## src/rtl/aes_stream_wrap.sv

```systemverilog
// Stream front end for an external 128-bit AES core: gathers block and key beats,
// runs the core through a start/done handshake with timeout, and streams the result back.
module aes_stream_wrap #(
  parameter int unsigned IN_W         = 8,
  parameter int unsigned OUT_W        = 16,
  parameter int unsigned CORE_TIMEOUT = 64
) (
  input  logic              clk,
  input  logic              rst_n,
  input  logic              in_valid,
  output logic              in_ready,
  input  logic [IN_W-1:0]   in_data,
  input  logic [IN_W-1:0]   in_key,
  input  logic              mode_in,
  input  logic              key_keep,
  output logic              out_valid,
  input  logic              out_ready,
  output logic [OUT_W-1:0]  out_data,
  output logic              out_last,
  output logic              core_start,
  output logic              core_mode,
  output logic [127:0]      core_data,
  output logic [127:0]      core_key,
  input  logic              core_done,
  input  logic [127:0]      core_result,
  output logic              busy,
  output logic              err
);

  localparam int unsigned InBeats    = 128 / IN_W;
  localparam int unsigned OutBeats   = 128 / OUT_W;
  localparam logic [8:0]  TimeoutLim = 9'(CORE_TIMEOUT);

  typedef enum logic [1:0] {StLoad, StStart, StWait, StUnload} state_e;

  state_e       state_q;
  logic [4:0]   in_cnt_q;
  logic [4:0]   out_cnt_q;
  logic [7:0]   to_cnt_q;
  logic [127:0] data_q;
  logic [127:0] key_q;
  logic [127:0] result_q;
  logic         keep_q;

  logic in_hs;
  logic key_hold;
  logic timeout;

  assign in_hs     = in_valid & in_ready;
  // The first beat governs the key path for the whole block, including itself.
  assign key_hold  = (in_cnt_q == 5'd0) ? key_keep : keep_q;
  // err is registered, so the abort decision is taken one cycle before it shows.
  assign timeout   = ({1'b0, to_cnt_q} + 9'd2) >= TimeoutLim;
  assign out_data  = result_q[127 -: OUT_W];
  assign core_data = data_q;
  assign core_key  = key_q;

  always_ff @(posedge clk) begin
    if (!rst_n) begin
      state_q    <= StLoad;
      in_cnt_q   <= '0;
      out_cnt_q  <= '0;
      to_cnt_q   <= '0;
      data_q     <= '0;
      key_q      <= '0;
      result_q   <= '0;
      keep_q     <= 1'b0;
      core_mode  <= 1'b0;
      in_ready   <= 1'b0;
      out_valid  <= 1'b0;
      out_last   <= 1'b0;
      core_start <= 1'b0;
      err        <= 1'b0;
      busy       <= 1'b0;
    end else begin
      core_start <= 1'b0;
      err        <= 1'b0;
      case (state_q)
        StLoad: begin
          in_ready <= 1'b1;
          if (in_hs) begin
            busy   <= 1'b1;
            data_q <= {data_q[127-IN_W:0], in_data};
            if (!key_hold) begin
              key_q <= {key_q[127-IN_W:0], in_key};
            end
            if (in_cnt_q == 5'd0) begin
              core_mode <= mode_in;
              keep_q    <= key_keep;
            end
            if (in_cnt_q == 5'(InBeats - 1)) begin
              in_cnt_q   <= '0;
              in_ready   <= 1'b0;
              core_start <= 1'b1;
              state_q    <= StStart;
            end else begin
              in_cnt_q <= in_cnt_q + 5'd1;
            end
          end
        end
        StStart: begin
          to_cnt_q <= '0;
          state_q  <= StWait;
        end
        StWait: begin
          to_cnt_q <= to_cnt_q + 8'd1;
          if (core_done) begin
            result_q <= core_result;
            state_q  <= StUnload;
          end else if (timeout) begin
            err      <= 1'b1;
            busy     <= 1'b0;
            in_ready <= 1'b1;
            state_q  <= StLoad;
          end
        end
        StUnload: begin
          // One idle cycle after capture before the first beat is offered.
          if (!out_valid) begin
            out_valid <= 1'b1;
          end else if (out_ready) begin
            result_q <= {result_q[127-OUT_W:0], {OUT_W{1'b0}}};
            if (out_cnt_q == 5'(OutBeats - 1)) begin
              out_cnt_q <= '0;
              out_valid <= 1'b0;
              out_last  <= 1'b0;
              busy      <= 1'b0;
              in_ready  <= 1'b1;
              state_q   <= StLoad;
            end else begin
              out_cnt_q <= out_cnt_q + 5'd1;
              out_last  <= (out_cnt_q + 5'd1) == 5'(OutBeats - 1);
            end
          end
        end
        default: state_q <= StLoad;
      endcase
    end
  end

endmodule
```

## config.mk

```make
export PLATFORM = ihp-sg13g2
export DESIGN_NAME = aes_stream_wrap
export DESIGN_NICKNAME = d
export VERILOG_FILES = /design/src/rtl/aes_stream_wrap.sv
export SDC_FILE = /design/constraint.sdc
export NUM_CORES = 1
export LEC_CHECK = 0
export BUFFER_PORTS_ARGS = -buffer_cell sg13g2_buf_2
export CAP_MARGIN = 0
export CORE_UTILIZATION = 30
export CTS_CLUSTER_DIAMETER = 30
export DETAILED_ROUTE_END_ITERATION = 10
export GPL_ROUTABILITY_DRIVEN = 0
export PLACE_DENSITY = 0.54
export SLEW_MARGIN = 20
export SYNTH_ARGS = -nofsm -noshare
export SYNTH_HDL_FRONTEND = slang
export SYNTH_SLANG_ARGS = --single-unit
```

## constraint.sdc

```tcl
create_clock -name clk -period 3.3 [get_ports clk]
set_clock_uncertainty 0.15 [all_clocks]
set_input_delay 0.99 -clock clk [delete_from_list [all_inputs] [get_ports clk]]
set_output_delay 0.99 -clock clk [all_outputs]
set_load 0.005 [all_outputs]
```

==> flow_summary.json, run 1 <==
{
  "wl_um": 90500,
  "multi_input_area_um2": 12900,
  "hp-class": "reg2reg",
  "initial_core_util_pct": 30.3,
  "clock-sinks": 412,
  "muxShareOfSynthArea_pct": 6.76,
  "routedWlPerCell_um": 29.4,
  "finalHoldViolCount": 0,
  "yosysUniqueCellTypes": 31,
  "slew_headroom_pct": 82.9,
  "path_class": "in2reg",
  "grt_util_all_layers_pct": 8.10,
  "antenna_found_initial": 0,
  "tap_cells": 0,
  "post_synth_xor_area_fraction_pct": 0.287,
  "core.rowCount": 90,
  "nFillCells": 6979,
  "leakage_nw": 4470,
  "ys_ff_latch": 412,
  "critPathMaxFanout": 8,
  "ys_seq_area_share_pct": 57.0,
  "cap_violations": 0,
  "synth.most_common_cell": "dfrbpq_1",
  "final.setup.tns_ns": 0,
  "max_freq_mhz": 420,
  "synthSimpleGateAreaFrac_pct": 16.8,
  "die_x_um": 379,
  "core_area_um2": 117000,
  "end_kind": "register",
  "io_buffers": 429,
  "synth_top_cell_by_area": "dfrbpq_1",
  "register_area_um2": 20200,
  "drive_gt1_share_pct": 22.1,
  "drtIter0Drc": 781,
  "finalCritPeriodShare_pct": 72.2,
  "nets": 3135,
  "num_vias": 16500,
  "cts_buffers": 185,
  "avgSynthCellArea_um2": 18.7,
  "syn_area_um2": 35400,
  "drt-pass1-iter-count": 5,
  "cts_tree": "built",
  "clock_latency_ns": 0.41,
  "ir_worst_vdd_mv": 11.5,
  "fp.dieH_um": 379,
  "dp_slack_ns": 0.407,
  "rrSetupSlack_ns": 1.20,
  "drc": 0,
  "synth_comb_area_leader": "simple AND/OR/NAND/NOR gates",
  "postCtsSetupRepairBufs": 0,
  "grt_setup_unrepaired": "false",
  "status": "finished with violations",
  "clkTransAtPathRegs_ns": 0.02,
  "synth_top_area_share_pct": 57.0,
  "tightest_slew_ns": 0.429,
  "antenna_cells": 0,
  "root_buffer": "buf_16",
  "maxSlewViolCount": 0,
  "synthFlopType": "dfrbpq_1",
  "dpl_cell_area_um2": 42000,
  "io_pins": 430,
  "yosys-top-cells-count": "412 x dfrbpq_1, 255 x and2_1, 145 x nor2_1, 144 x nand2_1, 140 x a21oi_1",
  "area.growth.synth_to_final_pct": 45.9,
  "synth_area_leaders": "dfrbpq_1 57%, mux2_1 6.8%, and2_1 6.5%",
  "cp_data_arrival_time_ns": 2.48,
  "grt_max_degree": 17,
  "yosys_warnings": 1,
  "synth_compound_area_share_pct": 12.5,
  "dp_hpwl_um": 71700,
  "worst_setup_path_start_kind": "input pin",
  "dieArea_um2": 143000,
  "postRouteAntennaNets": 0,
  "setup_violations": 0,
  "h-tree-depth": 5,
  "cts_max_path_buffers": 4,
  "fin_crit_ns": 2.38,
  "final_area_um2": 51700,
  "avgViaCountPerCell": 5.36,
  "failed_checks": "fanout limit",
  "grt_overflow": 0,
  "power_density_nw_per_um2": 373,
  "required_ns": 3.40,
  "drv_fanout": 1,
  "grt_first_pass_wirelength_um": 134000,
  "syn_inst": 1893,
  "grt_pass1_vias": 17700,
  "worst_slack_ns": 0.918
}
-- area by class of cell --
type | instances | area share [%]
multi-input combinational | 1260 | 24.9
clock buffer | 213 | 17.9
tie | 412 | 5.79
timing repair buffer | 703 | 11.5
sequential | 412 | 39.1
clock inverter | 65 | 0.790
inverter | 10 | 0.105
-- layout by cell type (no fill, tap or decap), types with 47 or more instances in the layout --
cell	instances
a221oi_1	115
buf_1	264
buf_2	434
nand2_1	144
nor2_1	145
dfrbpq_1	412
buf_16	193
inv_1	47
nor3_1	122
o21ai_1	139
mux2_1	132
a21oi_1	140
and2_1	255
tiehi	412
-- flip-flops by register name (all words and copies together) (netlist names) --
| signal | cells |
|---|---|
| keep_q | 1 |
| in_cnt_q | 5 |
| busy | 1 |
| out_cnt_q | 5 |
| out_last | 1 |
| core_mode | 1 |
| core_data | 128 |
| out_valid | 1 |
| core_key | 128 |
| result_q | 128 |
| state_q | 2 |
| core_start | 1 |
| in_ready | 1 |
| err | 1 |
| to_cnt_q | 8 |
-- cells by family (layout without fill, tap and decap cells) --
family | Yosys count | count (layout)
compound gates | 413 | 413
flops | 412 | 412
simple gates | 708 | 708
buf+inv | 220 | 991
xor+xnor | 7 | 7
mux | 132 | 132
other cells | 1 | 412
-- layer usage --
metal / vias up / GRT usage [%] / wire length, um
Metal4: 0 / 0 / 1070
Metal2: 7437 / 19.1 / 46800
Metal1: 8830 / - / -
Metal5: - / 0 / 0
Metal3: 212 / 13.8 / 42700
-- power breakdown --
part / total (W) / internal (W) / switching (W)
logic: 0.000569 / 0.000225 / 0.000343
clock network: 0.0118 / 0.00898 / 0.00279
registers: 0.00692 / 0.00688 / 0.0000351
total: 0.0193 / 0.0161 / 0.00317
-- worst max-delay path, stage by stage --
cell	delay (ns)
buf_2	0.06
nand3b_1	0.21
nor2_2	0.27
buf_1	0.21
buf_1	0.18
buf_1	0.18
buf_1	0.20
nand2_1	0.09
a21oi_1	0.09
-- through the flow --
step / cells / hold slack (ns) / power, W / util [%]
after global placement: 2796 / 0.133 / 0.00752 / 36.0
after detailed placement: 2796 / 0.142 / 0.00753 / 36.0
final: 3075 / 0.146 / 0.0193 / 44.2
after floorplan: 2304 / 0.114 / 0.00737 / -
after CTS: 3074 / 0.142 / 0.0193 / 44.2
after global routing: 3075 / 0.000542 / 0.0197 / 44.2
-- what timing repair did --
item,in CTS,in global routing
hold buffers,0,1
hold endpoints to repair,0,1
gates resized for setup,0,0
-- final timing paths --
kind,cells after the start,endpoint,start
min reg2reg,2,in_cnt_q[4]$_SDFFE_PN0P_,in_cnt_q[4]$_SDFFE_PN0P_
min,2,in_cnt_q[4]$_SDFFE_PN0P_,in_cnt_q[4]$_SDFFE_PN0P_
max,9,core_data[83]$_SDFFE_PN0P_,in_valid
max reg2reg,9,core_data[83]$_SDFFE_PN0P_,state_q[1]$_SDFFE_PN0P_
(Power assumes the default switching activity.)
==> run 2: changes to the inputs <==
Settings changed: PLACE_DENSITY 0.54 to 0.56.
Clock period 3.3 ns to 2 ns, I/O delays scaled along.
==> run 2 against run 1 <==
The run still ends with fanout limit unresolved. Core utilization increased by 1.1 points. Routed wire length grew 0.84%. Total power increased by 63%. Sequential share of layout area decreased by 0.95 points. Non-clock buffer count increased by 82. Clock power rose by 61%. Via count grew 3.4%. Critical path depth fell by 2. Count of clock-buffer cells in the layout is 9 lower. Critical endpoint is now core_data[73]$_SDFFE_PN0P_. Highest routed layer unchanged.
==> flow_summary.json, run 2 (synthesis gave the netlist of run 1 again) <==
{
  "cts_max_path_buffers": 4,
  "grt_first_pass_wirelength_um": 136000,
  "drive_gt1_share_pct": 23.4,
  "grt_overflow": 0,
  "drv_fanout": 1,
  "metal4_length_um": 1170,
  "cts_buffers": 184,
  "power_frac_seq_pct": 36.3,
  "p_sw_share_pct": 16.4,
  "drtIter0Drc": 957,
  "ir_worst_vdd_mv": 12.5,
  "cts_tree": "built",
  "cp_data_arrival_time_ns": 1.83,
  "antenna_cells": 0,
  "core_area_um2": 117000,
  "slew_headroom_pct": 88.4,
  "instances_no_fill": 3154,
  "dieArea_um2": 143000,
  "initial_core_util_pct": 30.3,
  "wl_um": 91300,
  "power_w": 0.0315,
  "root_buffer": "buf_16",
  "clock_latency_ns": 0.45,
  "num_vias": 17000,
  "tightest_slew_ns": 0.291,
  "grt_pass1_vias": 18100,
  "nets": 3216,
  "nFillCells": 6764,
  "grt_max_degree": 17,
  "h-tree-depth": 5,
  "grt_setup_unrepaired": "false",
  "cap_violations": 0,
  "wl_metal2_um": 47800,
  "power_density_nw_per_um2": 595,
  "p_clk_share_pct": 60.3,
  "routedWlPerCell_um": 28.9,
  "postRouteAntennaNets": 0,
  "worst_slack_ns": 0.271,
  "drt-pass1-iter-count": 4,
  "avgViaCountPerCell": 5.40,
  "internal_power_w": 0.0263,
  "postCtsSetupRepairBufs": 0,
  "io_pins": 430,
  "max_freq_mhz": 578,
  "holdWs_ns": 0.138,
  "grt_util_all_layers_pct": 8.17,
  "io_buffers": 429,
  "worst_setup_path_start_kind": "register",
  "area.growth.synth_to_final_pct": 49.5,
  "path_class": "reg2reg",
  "clkTransAtPathRegs_ns": 0.02,
  "status": "finished with violations",
  "failed_checks": "fanout limit",
  "finalCritPeriodShare_pct": 86.5,
  "tap_cells": 0,
  "p_sw_w": 0.00518,
  "fp.dieH_um": 379,
  "wl_metal3_um": 42300,
  "setup_violations": 0,
  "fin_crit_ns": 1.73,
  "leakage_nw": 4440,
  "maxSlewViolCount": 0,
  "core.rowCount": 90,
  "combinationalPowerShare_pct": 3.5,
  "layout_commonest_cell": "buf_2",
  "hp-class": "reg2reg",
  "dp.cells": 2842,
  "required_ns": 2.10,
  "drc": 0,
  "finalHoldViolCount": 0,
  "layout_common_cells": "465 x buf_2, 412 x dfrbpq_1, 412 x tiehi",
  "dp_hpwl_um": 71600,
  "antenna_found_initial": 0,
  "die_x_um": 379,
  "critPathMaxFanout": 8,
  "end_kind": "register",
  "dp_slack_ns": -0.379,
  "clock-sinks": 412
}
==> run 2: final timing paths <==
kind	from	endpoint	slack, ns	depth (start not counted)
worst max-delay path	state_q[1]$_SDFFE_PN0P_	core_data[73]$_SDFFE_PN0P_	0.27	7
worst min-delay path	in_cnt_q[4]$_SDFFE_PN0P_	in_cnt_q[4]$_SDFFE_PN0P_	0.14	2
worst min register to register	in_cnt_q[4]$_SDFFE_PN0P_	in_cnt_q[4]$_SDFFE_PN0P_	0.14	2
worst max register to register	state_q[1]$_SDFFE_PN0P_	core_data[73]$_SDFFE_PN0P_	0.27	7
==> run 2: cell type report <==
class,count,area [um2],share of cell area (%)
Timing Repair Buffer,785,7430,14.0
Clock buffer,204,8970,16.9
Tie cell,412,2990,5.65
Sequential cell,412,20200,38.1
Inverter,10,54.4,0.103
Multi-Input combinational cell,1260,12900,24.3
Clock inverter,71,443,0.836
==> run 2: worst max-delay path, stage by stage (launching register included) <==
cell,delay [ns]
dfrbpq_1,0.26
buf_2,0.18
buf_2,0.18
buf_1,0.19
buf_1,0.21
buf_1,0.21
o21ai_1,0.11
a21oi_1,0.08
==> run 2: through the flow <==
stage | util [%] | TNS (ns) | area (um2)
floorplan | - | 0 | 38400
global placement | 36.7 | 0 | 42900
detailed placement | 36.7 | -4.03 | 42900
CTS | 44.8 | 0 | 52300
global route | 45.3 | 0 | 52900
finish | 45.3 | 0 | 52900
==> run 2: power groups by stage <==
stage                     clock network, W  logic (W)  registers [W]
after global placement                   0    0.00102         0.0115
final                               0.0190    0.00109         0.0114
after floorplan                          0   0.000699         0.0115
after CTS                           0.0191    0.00103         0.0114
after detailed placement                 0    0.00103         0.0115
after global routing                0.0197    0.00121         0.0114
==> run 2: what timing repair did <==
item,4_1_cts,5_1_grt
endpoints found under the hold margin,0,38
endpoints found under the setup margin,0,8
hold buffers,0,38
gates resized for setup,0,3
==> run 2: routing by layer <==
layer | share of wire, % | vias to the layer above | track usage [%]
Metal1 | - | 8995 | -
Metal2 | 52 | 7838 | 19.4
Metal3 | 46 | 211 | 13.7
Metal4 | 1.3 | 0 | 0.0205
Metal5 | 0 | - | 0
==> run 3: changes to the inputs <==
==> constraint.sdc (replaced) <==
create_clock -name clk -period 2 [get_ports clk]
set_clock_uncertainty 0.15 [all_clocks]
set_input_delay 0.1 -clock clk [delete_from_list [all_inputs] [get_ports clk]]
set_output_delay 0.1 -clock clk [all_outputs]
set_load 0.005 [all_outputs]
==> run 3 against run 2 <==
The flow still finishes with violations (fanout limit). Total power grew 2.7%. Critical path depth did not move. Global-route usage is 0.19 points higher. Sequential cell count stayed put. First-iteration DRC count decreased by 9.4%. Combinational power grew 9%. Worst hold slack got worse by 0.026 ns. Register-to-register slack worse by 0.06 ns. Critical path type unchanged. Highest routed layer unchanged.
==> flow_summary.json, run 3 (synthesis gave the netlist of run 1 again) <==
{
  "status": "finished with violations",
  "failed_checks": "fanout limit",
  "rrSetupSlack_ns": 0.21,
  "clock_latency_ns": 0.39,
  "initial_core_util_pct": 30.3,
  "core.rowCount": 90,
  "r2r_end": "state_q[0]$_SDFFE_PN0P_",
  "cts_buffers": 189,
  "layout_common_cells": "460 x buf_2, 412 x dfrbpq_1, 412 x tiehi",
  "multi_input_area_um2": 12900,
  "drc": 0,
  "cap_violations": 0,
  "critPathMaxFanout": 8,
  "grt_setup_unrepaired": "false",
  "p_sw_w": 0.00535,
  "slew_headroom_pct": 83.7,
  "holdWs_ns": 0.112,
  "worst_setup_path_start_kind": "register",
  "final.setup.tns_ns": 0,
  "ir_worst_vdd_mv": 14.6,
  "routedWlPerCell_um": 28.5,
  "layout_commonest_cell": "buf_2",
  "cp_data_arrival_time_ns": 1.90,
  "clock-sinks": 412,
  "path_class": "reg2reg",
  "dp_hpwl_um": 71200,
  "drt-pass1-iter-count": 5,
  "grt_util_all_layers_pct": 8.36,
  "grt_first_pass_wirelength_um": 139000,
  "root_buffer": "buf_16",
  "hp-class": "in2reg",
  "cts_max_path_buffers": 4,
  "maxSlewViolCount": 0,
  "die_x_um": 379,
  "grt_max_degree": 17,
  "p_clk_share_pct": 61.0,
  "io_pins": 430,
  "dieArea_um2": 143000,
  "power_frac_seq_pct": 35.3,
  "finalHoldViolCount": 0,
  "area.growth.synth_to_final_pct": 55.1,
  "setup_violations": 0,
  "antenna_cells": 0,
  "grt_pass1_vias": 18700,
  "cts_hold_buf": 152,
  "drv_fanout": 1,
  "postCtsSetupRepairBufs": 0,
  "p_sw_share_pct": 16.5,
  "nets": 3303,
  "clkTransAtPathRegs_ns": 0.02,
  "num_vias": 17300,
  "h-tree-depth": 5,
  "postRouteAntennaNets": 0,
  "max_freq_mhz": 559,
  "r2r-start": "state_q[0]$_SDFFE_PN0P_",
  "crit_start": "state_q[0]$_SDFFE_PN0P_",
  "io_buffers": 429,
  "wl_um": 92700,
  "ctsResizeCount": 0,
  "power_density_nw_per_um2": 589,
  "fin_crit_ns": 1.79,
  "tap_cells": 0,
  "required_ns": 2.11,
  "fp.dieH_um": 379,
  "tightest_slew_ns": 0.408,
  "grt_overflow": 0,
  "internal_power_w": 0.0270,
  "drive_gt1_share_pct": 22.7,
  "antenna_found_initial": 0,
  "finalCritPeriodShare_pct": 89.5,
  "cts_tree": "built",
  "nFillCells": 6612,
  "avgViaCountPerCell": 5.33,
  "endpoint": "state_q[0]$_SDFFE_PN0P_",
  "reg2reg_depth": 7,
  "register_area_um2": 20200,
  "end_kind": "register",
  "combinationalPowerShare_pct": 3.7,
  "core_area_um2": 117000,
  "drtIter0Drc": 867,
  "leakage_nw": 4370
}
-- run 3: stage by stage --
step	cell area, um2	setup WS, ns	total power [W]	std cells	util [%]
after global routing	54900	0.0866	0.0331	3255	47.0
after CTS	54900	0.170	0.0324	3255	47.0
final	54900	0.210	0.0323	3255	47.0
after floorplan	38400	0.591	0.0122	2304	-
after detailed placement	42600	0.162	0.0125	2809	36.5
after global placement	42500	0.287	0.0125	2807	36.4
-- run 3: worst min path at each step --
stage	slack (ns)	cells after the start	end	start
after detailed placement	0.13	3	core_data[7]$_SDFFE_PN0P_	in_data[7]
after global routing	0.07	4	result_q[12]$_SDFFE_PN0P_	core_result[12]
after floorplan	0.06	2	core_data[0]$_SDFFE_PN0P_	in_data[0]
after global placement	0.12	3	core_data[2]$_SDFFE_PN0P_	in_data[2]
final	0.11	4	core_data[5]$_SDFFE_PN0P_	in_data[5]
after CTS	0.05	4	core_data[5]$_SDFFE_PN0P_	in_data[5]
-- run 3: final cells by class --
| class | count | share of cell area [%] |
|---|---|---|
| Sequential cell | 412 | 36.8 |
| Multi-Input combinational cell | 1260 | 23.4 |
| Clock buffer | 210 | 17.0 |
| Timing Repair Buffer | 867 | 16.3 |
| Tie cell | 412 | 5.45 |
| Clock inverter | 84 | 0.955 |
| Inverter | 10 | 0.0992 |
-- run 3: power groups by stage --
stage	sequential [W]	combinational [W]	clock [W]
6_report	0.0114	0.00119	0.0197
5_1_grt	0.0114	0.00131	0.0204
4_1_cts	0.0114	0.00118	0.0198
3_5_place_dp	0.0115	0.000990	0
3_3_place_gp	0.0115	0.000983	0
2_1_floorplan	0.0115	0.000699	0
-- run 3: worst max-delay path, stage by stage, from the launching register on --
cell	delay [ns]
dfrbpq_1	0.21
buf_1	0.18
inv_1	0.17
nor2_1	0.18
buf_8	0.14
nand2b_1	0.09
a221oi_1	0.14
dlygate4sd3_1	0.41
-- run 3: per-layer routing --
layer / up-vias / GRT usage, % / part of all wire, % / routed length [um]
Metal1: 9169 / - / - / -
Metal2: 7920 / 20.0 / 52 / 48600
Metal3: 259 / 13.8 / 46 / 42300
Metal4: 0 / 0.134 / 2.0 / 1830
Metal5: - / 0 / 0 / 0
